File: src/rtl/mvm_stream_driver_if.sv
`default_nettype none
// ============================================================================
// Module   : mvm_stream_driver_if
// Brief    : Input/output handshake bundle between the stream driver
//            (master) and the matrix-vector multiplier (slave).
// Revision : 1.0  initial release
// ============================================================================
interface mvm_stream_driver_if #(
  parameter int DATA_W = 8,
  parameter int OUT_W  = 19
);
  // Operand stream towards the multiplier
  logic              mvm_in_valid;
  logic              mvm_in_ready;
  logic              mvm_new_matrix;
  logic [DATA_W-1:0] mvm_in_data;

  // Result stream back from the multiplier
  logic              mvm_out_valid;
  logic              mvm_out_ready;
  logic [OUT_W-1:0]  mvm_out_data;

  modport master (
    output mvm_in_valid,
    output mvm_new_matrix,
    output mvm_in_data,
    output mvm_out_ready,
    input  mvm_in_ready,
    input  mvm_out_valid,
    input  mvm_out_data
  );

  modport slave (
    input  mvm_in_valid,
    input  mvm_new_matrix,
    input  mvm_in_data,
    input  mvm_out_ready,
    output mvm_in_ready,
    output mvm_out_valid,
    output mvm_out_data
  );
endinterface
`default_nettype wire

File: src/rtl/mvm_stream_driver.sv
`default_nettype none
// ============================================================================
// Module   : mvm_stream_driver
// Brief    : Holds a host-written 8x8 weight matrix W and 8-entry vector X,
//            streams them into the matrix-vector multiplier on start and
//            collects the 8 results into a host-readable buffer.
// Options  : MVM_STALL_INJECT_EN - gate in_valid/out_ready with a
//            free-running toggle to create handshake gaps.
// Revision : 1.0  initial release
// ============================================================================
module mvm_stream_driver #(
  parameter int DATA_W = 8,
  parameter int OUT_W  = 19
) (
  input  wire logic              clk,
  input  wire logic              rst,
  input  wire logic              host_wr_en,
  input  wire logic              host_wr_sel,
  input  wire logic [5:0]        host_wr_addr,
  input  wire logic [DATA_W-1:0] host_wr_data,
  input  wire logic              start,
  input  wire logic              send_w,
  input  wire logic [2:0]        res_rd_addr,
  output logic      [OUT_W-1:0]  res_rd_data,
  output logic                   busy,
  output logic                   done,
  mvm_stream_driver_if.master    mvm
);

  typedef enum logic [2:0] {
    ST_IDLE   = 3'd0,
    ST_SEND_W = 3'd1,
    ST_SEND_X = 3'd2,
    ST_RECV   = 3'd3,
    ST_DONE   = 3'd4
  } state_t;

  state_t            state_q, state_d;
  logic [5:0]        beat_cnt_q, beat_cnt_d;
  logic [2:0]        res_cnt_q, res_cnt_d;
  logic [OUT_W-1:0]  res_rd_q;

  logic [DATA_W-1:0] w_mem_q [64];
  logic [DATA_W-1:0] x_mem_q [8];
  logic [OUT_W-1:0]  r_mem_q [8];

  logic              hs_open;
  logic              in_valid;
  logic              in_new_matrix;
  logic [DATA_W-1:0] in_data;
  logic              out_ready;
  logic              capture;
  logic              busy_d;
  logic              done_d;

`ifdef MVM_STALL_INJECT_EN
  logic gate_q;

  // Free-running toggle: the handshake is only open on every other cycle
  always_ff @(posedge clk) begin
    if (rst) gate_q <= 1'b0;
    else     gate_q <= ~gate_q;
  end

  assign hs_open = gate_q;
`else
  assign hs_open = 1'b1;
`endif

  // State and counter registers
  always_ff @(posedge clk) begin
    if (rst) begin
      state_q    <= ST_IDLE;
      beat_cnt_q <= 6'd0;
      res_cnt_q  <= 3'd0;
    end else begin
      state_q    <= state_d;
      beat_cnt_q <= beat_cnt_d;
      res_cnt_q  <= res_cnt_d;
    end
  end

  // Next-state, counter and handshake output decode
  always_comb begin
    state_d       = state_q;
    beat_cnt_d    = beat_cnt_q;
    res_cnt_d     = res_cnt_q;
    in_valid      = 1'b0;
    in_new_matrix = 1'b0;
    in_data       = '0;
    out_ready     = 1'b0;
    capture       = 1'b0;
    busy_d        = 1'b1;
    done_d        = 1'b0;
    case (state_q)
      ST_IDLE: begin
        busy_d     = 1'b0;
        beat_cnt_d = 6'd0;
        res_cnt_d  = 3'd0;
        if (start) state_d = send_w ? ST_SEND_W : ST_SEND_X;
      end
      ST_SEND_W: begin
        in_valid      = hs_open;
        in_data       = w_mem_q[beat_cnt_q];
        // Flag stays up through stalls so it is stable until beat 0 is taken
        in_new_matrix = (beat_cnt_q == 6'd0);
        if (in_valid && mvm.mvm_in_ready) begin
          // Counter wraps 63 -> 0, which is exactly the first X index
          beat_cnt_d = beat_cnt_q + 6'd1;
          if (beat_cnt_q == 6'd63) state_d = ST_SEND_X;
        end
      end
      ST_SEND_X: begin
        in_valid = hs_open;
        in_data  = x_mem_q[beat_cnt_q[2:0]];
        if (in_valid && mvm.mvm_in_ready) begin
          beat_cnt_d = beat_cnt_q + 6'd1;
          if (beat_cnt_q[2:0] == 3'd7) begin
            beat_cnt_d = 6'd0;
            state_d    = ST_RECV;
          end
        end
      end
      ST_RECV: begin
        out_ready = hs_open;
        if (out_ready && mvm.mvm_out_valid) begin
          capture   = 1'b1;
          res_cnt_d = res_cnt_q + 3'd1;
          if (res_cnt_q == 3'd7) state_d = ST_DONE;
        end
      end
      ST_DONE: begin
        done_d  = 1'b1;
        state_d = ST_IDLE;
      end
      default: begin
        state_d = ST_IDLE;
      end
    endcase
  end

  // Host writes to W/X are honoured only while idle; contents are not reset
  always_ff @(posedge clk) begin
    if (!rst && (state_q == ST_IDLE) && host_wr_en) begin
      if (host_wr_sel) x_mem_q[host_wr_addr[2:0]] <= host_wr_data;
      else             w_mem_q[host_wr_addr]      <= host_wr_data;
    end
  end

  // Result capture into the host-visible buffer
  always_ff @(posedge clk) begin
    if (capture) r_mem_q[res_cnt_q] <= mvm.mvm_out_data;
  end

  // Registered result read; a same-cycle capture is seen on the next read
  always_ff @(posedge clk) begin
    if (rst) res_rd_q <= '0;
    else     res_rd_q <= r_mem_q[res_rd_addr];
  end

  assign res_rd_data        = res_rd_q;
  assign busy               = busy_d;
  assign done               = done_d;
  assign mvm.mvm_in_valid   = in_valid;
  assign mvm.mvm_new_matrix = in_new_matrix;
  assign mvm.mvm_in_data    = in_data;
  assign mvm.mvm_out_ready  = out_ready;

endmodule
`default_nettype wire

File: src/flat_wrapper.sv
// flat-port wrapper written by rule: the top's interface ports become plain ports
module mvm_stream_driver_flat 
#(
  parameter int DATA_W = 8,
  parameter int OUT_W  = 19
)
  (clk, rst, host_wr_en, host_wr_sel, host_wr_addr, host_wr_data, start, send_w, res_rd_addr, res_rd_data, busy, done, mvm_mvm_in_valid, mvm_mvm_new_matrix, mvm_mvm_in_data, mvm_mvm_out_ready, mvm_mvm_in_ready, mvm_mvm_out_valid, mvm_mvm_out_data);
  mvm_stream_driver_if #(.DATA_W(DATA_W), .OUT_W(OUT_W)) mvm_i ();
  input  wire logic clk;
  input  wire logic rst;
  input  wire logic host_wr_en;
  input  wire logic host_wr_sel;
  input  wire logic [5:0] host_wr_addr;
  input  wire logic [DATA_W-1:0] host_wr_data;
  input  wire logic start;
  input  wire logic send_w;
  input  wire logic [2:0] res_rd_addr;
  output logic      [OUT_W-1:0] res_rd_data;
  output logic busy;
  output logic done;
  output wire logic [$bits(mvm_i.mvm_in_valid)-1:0] mvm_mvm_in_valid;
  output wire logic [$bits(mvm_i.mvm_new_matrix)-1:0] mvm_mvm_new_matrix;
  output wire logic [$bits(mvm_i.mvm_in_data)-1:0] mvm_mvm_in_data;
  output wire logic [$bits(mvm_i.mvm_out_ready)-1:0] mvm_mvm_out_ready;
  input wire logic [$bits(mvm_i.mvm_in_ready)-1:0] mvm_mvm_in_ready;
  input wire logic [$bits(mvm_i.mvm_out_valid)-1:0] mvm_mvm_out_valid;
  input wire logic [$bits(mvm_i.mvm_out_data)-1:0] mvm_mvm_out_data;
  assign mvm_mvm_in_valid = mvm_i.mvm_in_valid;
  assign mvm_mvm_new_matrix = mvm_i.mvm_new_matrix;
  assign mvm_mvm_in_data = mvm_i.mvm_in_data;
  assign mvm_mvm_out_ready = mvm_i.mvm_out_ready;
  assign mvm_i.mvm_in_ready = mvm_mvm_in_ready;
  assign mvm_i.mvm_out_valid = mvm_mvm_out_valid;
  assign mvm_i.mvm_out_data = mvm_mvm_out_data;
  mvm_stream_driver #(.DATA_W(DATA_W), .OUT_W(OUT_W)) u_core (.clk(clk), .rst(rst), .host_wr_en(host_wr_en), .host_wr_sel(host_wr_sel), .host_wr_addr(host_wr_addr), .host_wr_data(host_wr_data), .start(start), .send_w(send_w), .res_rd_addr(res_rd_addr), .res_rd_data(res_rd_data), .busy(busy), .done(done), .mvm(mvm_i));
endmodule
File: config.mk
export PLATFORM = ihp-sg13g2
export DESIGN_NAME = mvm_stream_driver_flat
export DESIGN_NICKNAME = d
export VERILOG_FILES = /design/src/rtl/mvm_stream_driver_if.sv /design/src/rtl/mvm_stream_driver.sv /design/src/flat_wrapper.sv
export SDC_FILE = /design/constraint.sdc
export NUM_CORES = 1
export LEC_CHECK = 0
export ABC_CLOCK_PERIOD_IN_PS = 1500
export BUFFER_PORTS_ARGS = -buffer_cell sg13g2_buf_2
export CAP_MARGIN = 10
export CORE_AREA = 20 20 446 364
export CTS_CLUSTER_DIAMETER = 60
export CTS_CLUSTER_SIZE = 7
export DETAILED_ROUTE_END_ITERATION = 12
export DIE_AREA = 0 0 466 384
export HOLD_SLACK_MARGIN = 0.03
export PLACE_DENSITY = 0.65
export SLEW_MARGIN = 20
export SYNTH_ARGS = -nofsm -noshare
export SYNTH_HDL_FRONTEND = slang
export SYNTH_SLANG_ARGS = --single-unit
File: constraint.sdc
create_clock -name clk -period 1.5 [get_ports clk]
set_input_delay 0.3 -clock clk [delete_from_list [all_inputs] [get_ports clk]]
set_output_delay 0.3 -clock clk [all_outputs]
set_load 0.01 [all_outputs]
==> out/qor.csv, run 1 <==
stage;metric;value;unit
layout;number of nets in the layout;3798;
global_route;global-route wire length before repair;195600;um
global_route;residual overflow from global routing;0;
logic_synthesis;number of distinct standard cells referenced by the synthesized netlist;36;
logic_synthesis;share of the yosys chip area belonging to registers;57.68;%
drt;Iteration-0 DRC Markers;931;
clock_network;Worst-path clk slew;20;ps
logic_synthesis;proportion of synthesized area in mux cells;31.91;%
run_status;outcome;finished with violations;
global_route;number of antenna violations at the first check in global routing;0;
logic_synthesis;number of flip-flops and latches in the synthesized netlist;765;
clock_network;clock sink count;765;
floorplan;number of top-level pins;76;
logic_synthesis;main combinational cell family by area after synthesis;multiplexers;
setup_path;end of the worst register-to-register path;u_core.w_mem_q[26][6]$_DFFE_PP_;
clock_network;clock latency on the worst-skew pair;400;ps
sta;final hold slack;137.7;ps
setup_path;delay of the slowest cell on the worst path;260;ps
min_path;hold path start;host_wr_data[4];
logic_synthesis;cell types with the highest counts after synthesis;sg13g2_dfrbpq_1, sg13g2_mux2_1, sg13g2_mux4_1;
clock_network;buffer cell driving the clock tree root;sg13g2_buf_16;
placement;placer congestion estimate;0.4680;
global_route;total global-route track usage;9.463;%
drt;Initial DRT Pass Iterations;5;
drt;routed length per placed instance;34.96;um
setup_path;critical-path maximum fanout;5;
drt;final WL;132300;um
floorplan;floorplan die area;0.1789;mm2
clock_network;Max Root-Sink Buffers;4;
sta;normalized max-slew margin;81.44;%
logic_synthesis;main flop type after synthesis;sg13g2_dfrbpq_1;
flow_run;max-cap viol count;0;
pwr;power per unit of standard cell area;707.7;mW/mm2
drt;detailed-route DRC error count;0;
sta;highest achievable clock rate;434.7;MHz
sta;transition at the pin with the smallest max-transition slack;465.4;ps
setup_path;slowest CP cell;sg13g2_a22oi_1;
layout;fraction of layout cells with a size suffix above 1;17.34;%
drt;Metal2 Routed Length;67590;um
pwr;Max rail drop VDD;20280;uV
sta;count of pins over their slew limit;0;
setup_path;reg2reg path depth;10;
setup_path;data required time of the worst path;1200;ps
global_route;global routing usage on Metal4;0.05083;%
logic_synthesis;Yosys Warn Count;1;
setup_path;FF-to-FF setup slack;-200;ps
sta;final worst-path setup slack;-800.4;ps
global_route;fraction of Metal2 tracks used by global routing;21.50;%
floorplan;std cell rows;90;
logic_synthesis;mean cell area of the mapped netlist;26.71;um2
setup_path;category of the worst setup path launch point;register;
sta;count of endpoints failing setup in the final report;536;
placement;total cell area at the placement stage;0.07490;mm2
drt;final antenna-violating net count;0;
logic_synthesis;top post-synthesis cells by area;sg13g2_dfrbpq_1, sg13g2_mux2_1, sg13g2_mux4_1, sg13g2_buf_4, sg13g2_buf_1;
logic_synthesis;count leader, synth;sg13g2_dfrbpq_1;
logic_synthesis;fraction of post-synthesis cell area in the top cell type by area;57.68;%
clock_network;clock buffer count from CTS;163;
setup_path;crit path DAT;2000;ps
layout;antenna cells;0;
logic_synthesis;number of instances in the synthesized netlist;2432;
logic_synthesis;cell area after synthesis;0.06497;mm2
sta;min cycle time layout;2300;ps
min_path;WHS Endpoint;u_core.w_mem_q[2][4]$_DFFE_PP_;
drt;routed via count divided by cell count;5.874;
placement;post-placement worst setup slack;-495.0;ps
layout;finished layout cell area;0.08496;mm2
global_route;global route hottest layer;Metal2;
setup_path;critical setup path kind;reg2out;
clock_network;CTS H-tree depth;5;
logic_synthesis;fraction of the mapped netlist area in compound gates;1.501;%
min_path;worst hold path cell count;2;
global_route;pin count of the biggest net entering global routing;17;
sta;clock tree skew after final layout;15.12;ps
pwr;Leak Pwr;4485;nW
sta;pins over their fanout limit;1;
setup_path;CP Cell Sequence;buf_8 -> buf_16 -> mux4_1 -> and2_1 -> a21oi_2 -> o21ai_1 -> a22oi_1 -> buf_4 -> nand3_1 -> buf_2;
placement;port buffer count;75;
global_route;number of global-route vias before repair;24560;
floorplan;core box area;0.1448;mm2
sta;RSZ-0062 raised after global routing;yes;
floorplan;starting utilization of the core area;44.86;%
placement;placed wire-length estimate;99060;um
layout;signed area change from the synthesized netlist to the final layout;30.76;%
setup_path;sort of element at the end of the critical path;primary output;
floorplan;tap cell instance count;0;
logic_synthesis;area share of xor/xnor cells in the synthesized design;0.04468;%
global_route;Metal3 track demand over resource in global routing;16.60;%
sta;final hold violations;0;
sta;post-route clock period utilization;153.4;%
setup_path;worst reg2reg path startpoint;u_core.state_q[1]$_SDFFE_PP0P_;
floorplan;Vert. Die Dim;384;um
run_status;failing checks;fanout limit, setup timing;
clock_network;TritonCTS clock tree;built;
drt;Metal4 routed WL;1722;um
logic_synthesis;simple-gate area share of the yosys netlist;4.250;%
floorplan;die boundary width;466;um
drt;DR vias;22230;
min_path;class of the most critical hold timing path;in2reg;
logic_synthesis;biggest area consumer among synthesized cells;sg13g2_dfrbpq_1;
drt;Metal3 layer wire length in the routed design;62600;um
[registers in the layout, indices dropped and copies added, names as in the netlist, named ones only]
name and cells:
u_core.state_q 3, u_core.beat_cnt_q 6, u_core.res_rd_data 19, u_core.x_mem_q 64, u_core.w_mem_q 512, u_core.r_mem_q 152, u_core.res_cnt_q 3
[final cells by class]
class / instances / area [um2]
clock buffers: 179 / 8076
clock inverters: 16 / 107.1
fillers: 6799 / 59890
inverters: 14 / 83.46
multi-input cells: 1362 / 24920
flip-flops and latches: 765 / 37490
tie cells: 765 / 5552
repair buffers: 683 / 8733
[cell families after synthesis]
logic type	count (synthesis)
AOI/OAI and AO/OA	98
muxes	937
DFF	765
and+or+nand+nor	325
xor gates and xnor gates	2
buffers and inverters	304
other	1
[worst max-delay path: cells and delay by family, from the launching register on]
kind,cells,cell delay [ps]
DFF,1,240
buffers and inverters,4,490
and+or+nand+nor,2,180
muxes,1,220
AOI/OAI and AO/OA,3,470
[worst max-delay path by stage]
stage	depth (start not counted)	slack (ps)	end	startpoint
CTS	9	-820	mvm_mvm_in_data[0]	register
floorplan	8	5	mvm_mvm_in_data[3]	register
detailed placement	11	-500	mvm_mvm_in_data[4]	register
global placement	10	-540	mvm_mvm_in_data[6]	register
finish	10	-800	mvm_mvm_in_data[4]	register
global route	9	-1000	mvm_mvm_in_data[0]	register
[cell usage in the layout, fill, tap and decap left out, types with 4 or more instances in the layout]
master                netlist  final
sg13g2_a21oi_1             47     40
sg13g2_a21oi_2              0      7
sg13g2_a221oi_1             7      7
sg13g2_a22oi_1             21     21
sg13g2_and2_1              19     11
sg13g2_and2_2               0      8
sg13g2_buf_1              148    328
sg13g2_buf_16               1    198
sg13g2_buf_2               53    143
sg13g2_buf_4               85     38
sg13g2_buf_8                3    147
sg13g2_dfrbpq_1           765    760
sg13g2_dfrbpq_2             0      5
sg13g2_dlygate4sd3_1        0      8
sg13g2_inv_1               13     21
sg13g2_inv_2                0      6
sg13g2_mux2_1             750    747
sg13g2_mux4_1             187    187
sg13g2_nand2_1            101     46
sg13g2_nand2_2              1     56
sg13g2_nand2b_1            43     43
sg13g2_nand3_1             27     27
sg13g2_nand3b_1             4      4
sg13g2_nand4_1              8      8
sg13g2_nor2_1              60     33
sg13g2_nor2_2               1     28
sg13g2_nor2b_1             25     25
sg13g2_nor3_1              17     11
sg13g2_nor3_2               1      7
sg13g2_nor4_2               2      4
sg13g2_o21ai_1             20     20
sg13g2_tiehi                1    765
[report_power, final]
part	switching [mW]	internal [mW]
clock	7.26	17.3
sequential	0.641	30.1
combinational	2.08	2.74
[per-stage QoR]
step | std cells | TNS, ps | util, % | total power [mW]
6_report | 3784 | -66200 | 58.65 | 60.12
5_1_grt | 3784 | -115600 | 58.65 | 61.61
4_1_cts | 3754 | -69920 | 58.24 | 60.09
3_5_place_dp | 3532 | -44320 | 51.71 | 35.28
3_3_place_gp | 3532 | -31670 | 51.71 | 35.11
2_1_floorplan | 3196 | 0 | - | 33.78
[per-layer routing]
layer   vias up  part of all wire (%)
Metal1    11540                     -
Metal2    10420                    51
Metal3      269                    47
Metal4        6                   1.3
Metal5        -                  0.28
[what timing repair did]
item / in CTS / in global routing
resized for setup: 181 / 39
pin swaps: 57 / 29
cloned: 0 / 0
hold endpoints to repair: 0 / 18
setup buffers: 29 / 26
hold buffers: 0 / 8
setup endpoints to repair: 660 / 714
No activity file was read; power rests on OpenSTA's default activity.
==> inputs of run 2 (changes only) <==
- CORE_AREA: 20 20 446 364 -> 20 20 401 404
- DIE_AREA: 0 0 466 384 -> 0 0 421 424
- REMOVE_ABC_BUFFERS: default -> 1
==> run 2 against run 1 <==
Against the previous run: the run still ends with fanout limit, setup timing unresolved; clock skew shrank 6.3 ps; clock-buffer cell count grew 5; first-iteration DRC count shrank 9.7%; non-clock buffer count shrank 81; critical path depth is the same; global-route usage shrank 0.14 points; die area shrank 0.25%; sequential cell count is the same; critical path type unchanged; largest cell class unchanged.
==> out/qor.csv, run 2 (synthesis gave the netlist of run 1 again) <==
stage;metric;value;unit
run_status;outcome;finished with violations;
run_status;failing checks;fanout limit, setup timing;
setup_path;FF-to-FF setup slack;-230;ps
sta;final worst-path setup slack;-749.5;ps
clock_network;clock latency on the worst-skew pair;400;ps
clock_network;Max Root-Sink Buffers;4;
drt;Metal2 Routed Length;69270;um
layout;area of the multi-input gates;0.02478;mm2
global_route;pin count of the biggest net entering global routing;17;
sta;transition at the pin with the smallest max-transition slack;372.1;ps
layout;footprint of the flip-flops and latches;0.03749;mm2
global_route;number of global-route vias before repair;24190;
drt;Metal4 routed WL;1806;um
clock_network;clock sink count;765;
pwr;power per unit of standard cell area;716.5;mW/mm2
placement;placed wire-length estimate;94240;um
global_route;residual overflow from global routing;0;
layout;number of flip-flops in the largest register;512;
placement;placer congestion estimate;0.4913;
sta;normalized max-slew margin;85.16;%
global_route;total global-route track usage;9.321;%
floorplan;die boundary width;421;um
floorplan;starting utilization of the core area;45.16;%
layout;fraction of layout cells with a size suffix above 1;16.90;%
drt;Metal3 layer wire length in the routed design;58090;um
clock_network;clock buffer count from CTS;167;
setup_path;worst setup path endpoint;mvm_mvm_in_data[7];
sta;count of endpoints failing setup in the final report;569;
floorplan;floorplan die area;0.1785;mm2
clock_network;Worst-path clk slew;20;ps
drt;final antenna-violating net count;0;
drt;detailed-route DRC error count;0;
min_path;class of the most critical hold timing path;in2reg;
flow_run;max-cap viol count;0;
setup_path;crit path DAT;1950;ps
sta;final hold slack;153.6;ps
pwr;Final Total Pwr;60.39;mW
setup_path;category of the worst setup path launch point;register;
setup_path;reg2reg path depth;11;
sta;final hold violations;0;
setup_path;sort of element at the end of the critical path;primary output;
drt;routed via count divided by cell count;5.877;
sta;post-route clock period utilization;150.0;%
drt;Iteration-0 DRC Markers;841;
sta;count of pins over their slew limit;0;
layout;most frequent cells in the layout;sg13g2_tiehi, sg13g2_dfrbpq_1, sg13g2_mux2_1, sg13g2_buf_1, sg13g2_buf_16;
sta;highest achievable clock rate;444.5;MHz
global_route;global-route wire length before repair;191700;um
sta;RSZ-0062 raised after global routing;yes;
sta;pins over their fanout limit;1;
sta;clock tree skew after final layout;8.796;ps
clock_network;hold buffer count at cts;0;
layout;antenna cells;0;
clock_network;buffer cell driving the clock tree root;sg13g2_buf_16;
setup_path;end of the worst register-to-register path;u_core.w_mem_q[56][1]$_DFFE_PP_;
drt;DR vias;21810;
setup_path;worst reg2reg path startpoint;u_core.state_q[2]$_SDFFE_PP0P_;
floorplan;tap cell instance count;0;
drt;routed length per placed instance;34.81;um
sta;min cycle time layout;2249;ps
floorplan;std cell rows;100;
layout;signed area change from the synthesized netlist to the final layout;29.72;%
global_route;number of antenna violations at the first check in global routing;0;
pwr;Max rail drop VDD;32150;uV
clock_network;TritonCTS clock tree;built;
layout;most common library cell in the layout ignoring fill and taps;sg13g2_tiehi;
layout;fill cell instance count of the final layout;6740;
layout;final core occ;58.58;%
setup_path;critical-path maximum fanout;8;
drt;Initial DRT Pass Iterations;6;
pwr;Leak Pwr;4464;nW
layout;Top reg by flops;u_core.w_mem_q;
placement;placed cell count;3481;
layout;post-route insts no fill;3711;
clock_network;CTS H-tree depth;5;
floorplan;Vert. Die Dim;424;um
setup_path;data required time of the worst path;1200;ps
layout;number of nets in the layout;3721;
drt;final WL;129200;um
setup_path;critical setup path kind;reg2out;
floorplan;core box area;0.1439;mm2
placement;port buffer count;75;
floorplan;number of top-level pins;76;
run 2: cell types whose count changed in the layout (fill, tap and decap cells not counted), sizes merged:
| cell | delta |
|---|---|
| buf | -68 |
| dlygate4sd3 | -8 |
| inv | +3 |
run 2: per-layer routing:
layer | global-route usage [%] | share of wire [%] | up-vias
Metal1 | - | - | 11380
Metal2 | 22.60 | 54 | 10170
Metal3 | 15.34 | 45 | 249
Metal4 | 0.05179 | 1.4 | 2
Metal5 | 0 | 0.00077 | -
run 2: cell type report:
cell class	count	area share, %
Clock inverter	19	0.1636
Tie cell	765	6.588
Multi-Input combinational cell	1362	29.41
Clock buffer	184	9.748
Inverter	14	0.09903
Timing Repair Buffer	602	9.520
Sequential cell	765	44.48
run 2: critical path, stage by stage, from the launching register on:
cell	delay, ps
sg13g2_dfrbpq_2	230
sg13g2_buf_2	160
sg13g2_buf_8	120
sg13g2_buf_8	100
sg13g2_mux4_1	260
sg13g2_nor2b_1	90
sg13g2_a221oi_1	170
sg13g2_a21oi_2	130
sg13g2_buf_2	100
sg13g2_a21o_1	100
sg13g2_buf_2	80
run 2: what timing repair did:
action | in CTS | in global routing
endpoints found under the hold margin | 0 | 0
setup buffers | 10 | 21
gates resized for setup | 108 | 64
pin swaps | 52 | 29
setup endpoints to repair | 696 | 704
run 2: where the power goes:
group	internal (mW)	switching (mW)
clock	17.6	7.32
combinational	2.71	2.01
sequential	30.1	0.638
run 2: worst min path at each step:
stage	slack, ps	end	start	cells past startpoint
final	150	u_core.r_mem_q[6][2]$_DFFE_PP_	mvm_mvm_out_data[2]	2
after CTS	80	u_core.r_mem_q[5][7]$_DFFE_PP_	mvm_mvm_out_data[7]	2
after detailed placement	310	u_core.w_mem_q[51][7]$_DFFE_PP_	u_core.w_mem_q[51][7]$_DFFE_PP_	1
after floorplan	280	register	u_core.beat_cnt_q[5]$_SDFFE_PP0P_	2
after global placement	310	u_core.r_mem_q[4][7]$_DFFE_PP_	u_core.r_mem_q[4][7]$_DFFE_PP_	1
after global routing	80	u_core.r_mem_q[5][16]$_DFFE_PP_	mvm_mvm_out_data[16]	2
run 2: metrics by stage:
step                      instance area, um2  setup TNS (ps)  setup WS (ps)
after floorplan                        67610          -84770          -3174
after global placement                 74610          -74560         -414.7
after detailed placement               74630          -92340         -389.5
after CTS                              83590          -90990         -798.7
after global routing                   84280         -118940         -925.6
final                                  84280          -65890         -749.5
==> inputs of run 3 (changes only) <==
- ABC_AREA: default -> 1
- CORE_AREA: 20 20 401 404 -> 20 20 420 423
- DIE_AREA: 0 0 421 424 -> 0 0 440 443
- PLACE_DENSITY: 0.65 -> default
==> run 3 against run 2 <==
Against the previous run: the flow still finishes with violations (fanout limit, setup timing); maximum frequency down 0.97%; via count up 54%; area after synthesis up 9.8%; clock-buffer cell count down 4; global-route usage up 0.68 points; setup slack worse by 22 ps; critical path type unchanged; critical endpoint is now mvm_mvm_in_data[2].
==> out/qor.csv, run 3 <==
stage;metric;value;unit
logic_synthesis;mean cell area of the mapped netlist;16.01;um2
setup_path;FF-to-FF setup slack;-90;ps
setup_path;instance count on the critical path;15;
run_status;failing checks;fanout limit, setup timing;
drt;DR vias;33510;
layout;most common library cell in the layout ignoring fill and taps;sg13g2_nand2_1;
logic_synthesis;cell area after synthesis;0.07136;mm2
setup_path;end of the worst register-to-register path;u_core.w_mem_q[8][3]$_DFFE_PP_;
drt;routed length per placed instance;25.43;um
setup_path;worst setup path endpoint;mvm_mvm_in_data[2];
setup_path;cell class contributing the biggest share of worst-path delay;simple AND/OR/NAND/NOR gates;
sta;normalized max-slew margin;82.65;%
setup_path;reg2reg path depth;12;
pwr;Final Total Pwr;63.42;mW
sta;transition at the pin with the smallest max-transition slack;435.0;ps
layout;antenna cells;0;
layout;finished layout cell area;0.09168;mm2
run_status;outcome;finished with violations;
global_route;total global-route track usage;9.997;%
floorplan;core box area;0.1587;mm2
floorplan;floorplan die area;0.1949;mm2
sta;count of endpoints failing setup in the final report;346;
global_route;number of antenna violations at the first check in global routing;0;
pwr;Max rail drop VDD;19630;uV
drt;Initial DRT Pass Iterations;5;
sta;highest achievable clock rate;440.3;MHz
pwr;sequential group share of total power;48.3;%
drt;Iteration-0 DRC Markers;1732;
clock_network;Worst-path clk slew;20;ps
global_route;fraction of Metal2 tracks used by global routing;23.62;%
layout;final core occ;57.77;%
global_route;number of global-route vias before repair;33490;
pwr;switching pwr;12.46;mW
logic_synthesis;Yosys Warn Count;1;
placement;total cell area at the placement stage;0.08135;mm2
global_route;Metal3 track demand over resource in global routing;16.88;%
clock_network;TritonCTS clock tree;built;
floorplan;tap cell instance count;0;
layout;fraction of layout cells with a size suffix above 1;15.06;%
logic_synthesis;number of flip-flops and latches in the synthesized netlist;765;
floorplan;die boundary width;440;um
sta;post-route clock period utilization;151.4;%
logic_synthesis;biggest area consumer among synthesized cells;sg13g2_dfrbpq_1;
placement;port buffer count;75;
drt;routed via count divided by cell count;5.546;
clock_network;Max Root-Sink Buffers;4;
layout;number of nets in the layout;6053;
logic_synthesis;count leader, synth;sg13g2_nand2_1;
sta;min cycle time layout;2271;ps
sta;RSZ-0062 raised after global routing;yes;
setup_path;critical setup path kind;reg2out;
logic_synthesis;cell types with the highest counts after synthesis;sg13g2_nand2_1, sg13g2_o21ai_1, sg13g2_dfrbpq_1;
layout;number of flip-flops in the largest register;512;
floorplan;number of top-level pins;76;
setup_path;crit path DAT;1970;ps
global_route;pin count of the biggest net entering global routing;17;
sta;pins over their fanout limit;1;
logic_synthesis;fraction of post-synthesis cell area in the top cell type by area;52.52;%
floorplan;std cell rows;105;
drt;final WL;153700;um
clock_network;clock sink count;765;
min_path;class of the most critical hold timing path;in2reg;
clock_network;CTS H-tree depth;5;
pwr;net switching share of the total power;19.65;%
logic_synthesis;main flop type after synthesis;sg13g2_dfrbpq_1;
pwr;cell internal pwr;50.95;mW
logic_synthesis;top post-synthesis cells by area;sg13g2_dfrbpq_1, sg13g2_o21ai_1, sg13g2_nand2_1, sg13g2_nand3_1, sg13g2_buf_16;
sta;Total Negative Setup Slacks;-15050;ps
setup_path;slowest CP cell;sg13g2_dfrbpq_2;
flow_run;max-cap viol count;0;
setup_path;most frequent cell on the critical path;sg13g2_nand3_1;
pwr;Leak Pwr;4861;nW
placement;post-placement worst setup slack;-714.7;ps
sta;count of pins over their slew limit;0;
pwr;proportion of power drawn by combinational gates;12.7;%
setup_path;number of buffer and inverter stages on the critical path;5;
logic_synthesis;number of distinct standard cells referenced by the synthesized netlist;32;
sta;clock tree skew after final layout;7.525;ps
layout;Top reg by flops;u_core.w_mem_q;
global_route;residual overflow from global routing;0;
layout;most frequent cells in the layout;sg13g2_nand2_1, sg13g2_o21ai_1, sg13g2_tiehi, sg13g2_dfrbpq_1, sg13g2_buf_1;
placement;placer congestion estimate;0.4997;
sta;final worst-path setup slack;-771.4;ps
clock_network;buffer cell driving the clock tree root;sg13g2_buf_16;
setup_path;delay of the slowest cell on the worst path;220;ps
setup_path;data required time of the worst path;1200;ps
clock_network;clock latency on the worst-skew pair;400;ps
setup_path;sort of element at the end of the critical path;primary output;
logic_synthesis;share of the yosys chip area belonging to registers;52.52;%
clock_network;clock buffer count from CTS;165;
global_route;global route hottest layer;Metal2;
setup_path;CP Cell Sequence;buf_16 -> buf_2 -> buf_4 -> buf_1 -> nor2_1 -> nor2b_1 -> nand2_1 -> nand3_1 -> nand3_1 -> nand3_1 -> nand2_1 -> nand2_1 -> nand3_1 -> nand2_2 -> buf_2;
drt;final antenna-violating net count;0;
drt;detailed-route DRC error count;0;
global_route;global routing usage on Metal4;0.1136;%
pwr;Clk pwr share;39.0;%
pwr;power per unit of standard cell area;691.7;mW/mm2
logic_synthesis;number of instances in the synthesized netlist;4458;
layout;signed area change from the synthesized netlist to the final layout;28.47;%
setup_path;critical-path maximum fanout;8;
placement;placed wire-length estimate;115100;um
setup_path;worst reg2reg path startpoint;u_core.state_q[0]$_SDFFE_PP0P_;
floorplan;Vert. Die Dim;443;um
global_route;global-route wire length before repair;231600;um
floorplan;starting utilization of the core area;44.97;%
sta;final hold violations;0;
setup_path;category of the worst setup path launch point;register;
-- run 3: worst min-delay path by stage --
stage,startpoint,endpoint,slack (ps),cells after the start
global placement,u_core.w_mem_q[56][3]$_DFFE_PP_,u_core.w_mem_q[56][3]$_DFFE_PP_,270,2
CTS,rst,u_core.state_q[2]$_SDFFE_PP0P_,100,3
floorplan,u_core.r_mem_q[5][0]$_DFFE_PP_,u_core.r_mem_q[5][0]$_DFFE_PP_,270,2
detailed placement,u_core.r_mem_q[5][13]$_DFFE_PP_,u_core.r_mem_q[5][13]$_DFFE_PP_,280,2
finish,rst,u_core.state_q[2]$_SDFFE_PP0P_,170,3
global route,rst,u_core.state_q[2]$_SDFFE_PP0P_,120,3
-- run 3: cell families after synthesis --
family | after synthesis | synth area share [%]
AO/OA/AOI/OAI | 1080 | 13.78
multiplexers | 19 | 0.4831
flip-flops | 765 | 52.52
AND/OR/NAND/NOR | 1876 | 21.42
other | 1 | 0.01017
buffers and inverters | 717 | 11.79
-- run 3: power by group through the flow --
stage	Clock (mW)	Sequential, mW	Combinational (mW)
2_1_floorplan	0	30.9	3.87
3_3_place_gp	0	30.8	7.35
3_5_place_dp	0	30.8	7.45
4_1_cts	24.8	30.6	7.84
5_1_grt	25.6	30.7	8.89
6_report	24.7	30.6	8.08
-- run 3: worst register-to-register path: stages, from the launching register on --
cell and delay, ps:
sg13g2_dfrbpq_2 200, sg13g2_inv_8 30, sg13g2_nand2_2 60, sg13g2_nor2_2 60, sg13g2_and3_2 150, sg13g2_nor2b_2 130
sg13g2_buf_8 100, sg13g2_nand2_2 80, sg13g2_nor3_2 150, sg13g2_buf_8 150, sg13g2_nand2_2 150, sg13g2_buf_8 130
sg13g2_o21ai_1 80
-- run 3: through the flow --
step	hold WS, ps	std cells
floorplan	265.7	4790
global placement	274.3	5787
detailed placement	278.4	5790
CTS	98.12	6018
global route	116.7	6042
finish	174.1	6042
-- run 3: what timing repair did --
| action | CTS | global route |
|---|---|---|
| hold buffers | 0 | 0 |
| endpoints found under the setup margin | 379 | 594 |
| pin swaps | 61 | 51 |
| hold endpoints to repair | 0 | 0 |
| resized for setup | 144 | 91 |
| setup buffers | 29 | 26 |
-- run 3: area by class of cell --
type                            count  area, um2
Sequential cell                   765      37480
Clock inverter                     20      136.1
Fill cell                        8347      67020
Tie cell                          765       5552
Clock buffer                      180       8099
Timing Repair Buffer             1052      13150
Inverter                          285       1602
Multi-Input combinational cell   2975      25660
-- run 3: routing by layer --
layer | routed length (um) | up-vias
Metal5 | 131 | -
Metal4 | 4956 | 10
Metal3 | 70470 | 759
Metal2 | 78120 | 15230
Metal1 | - | 17510
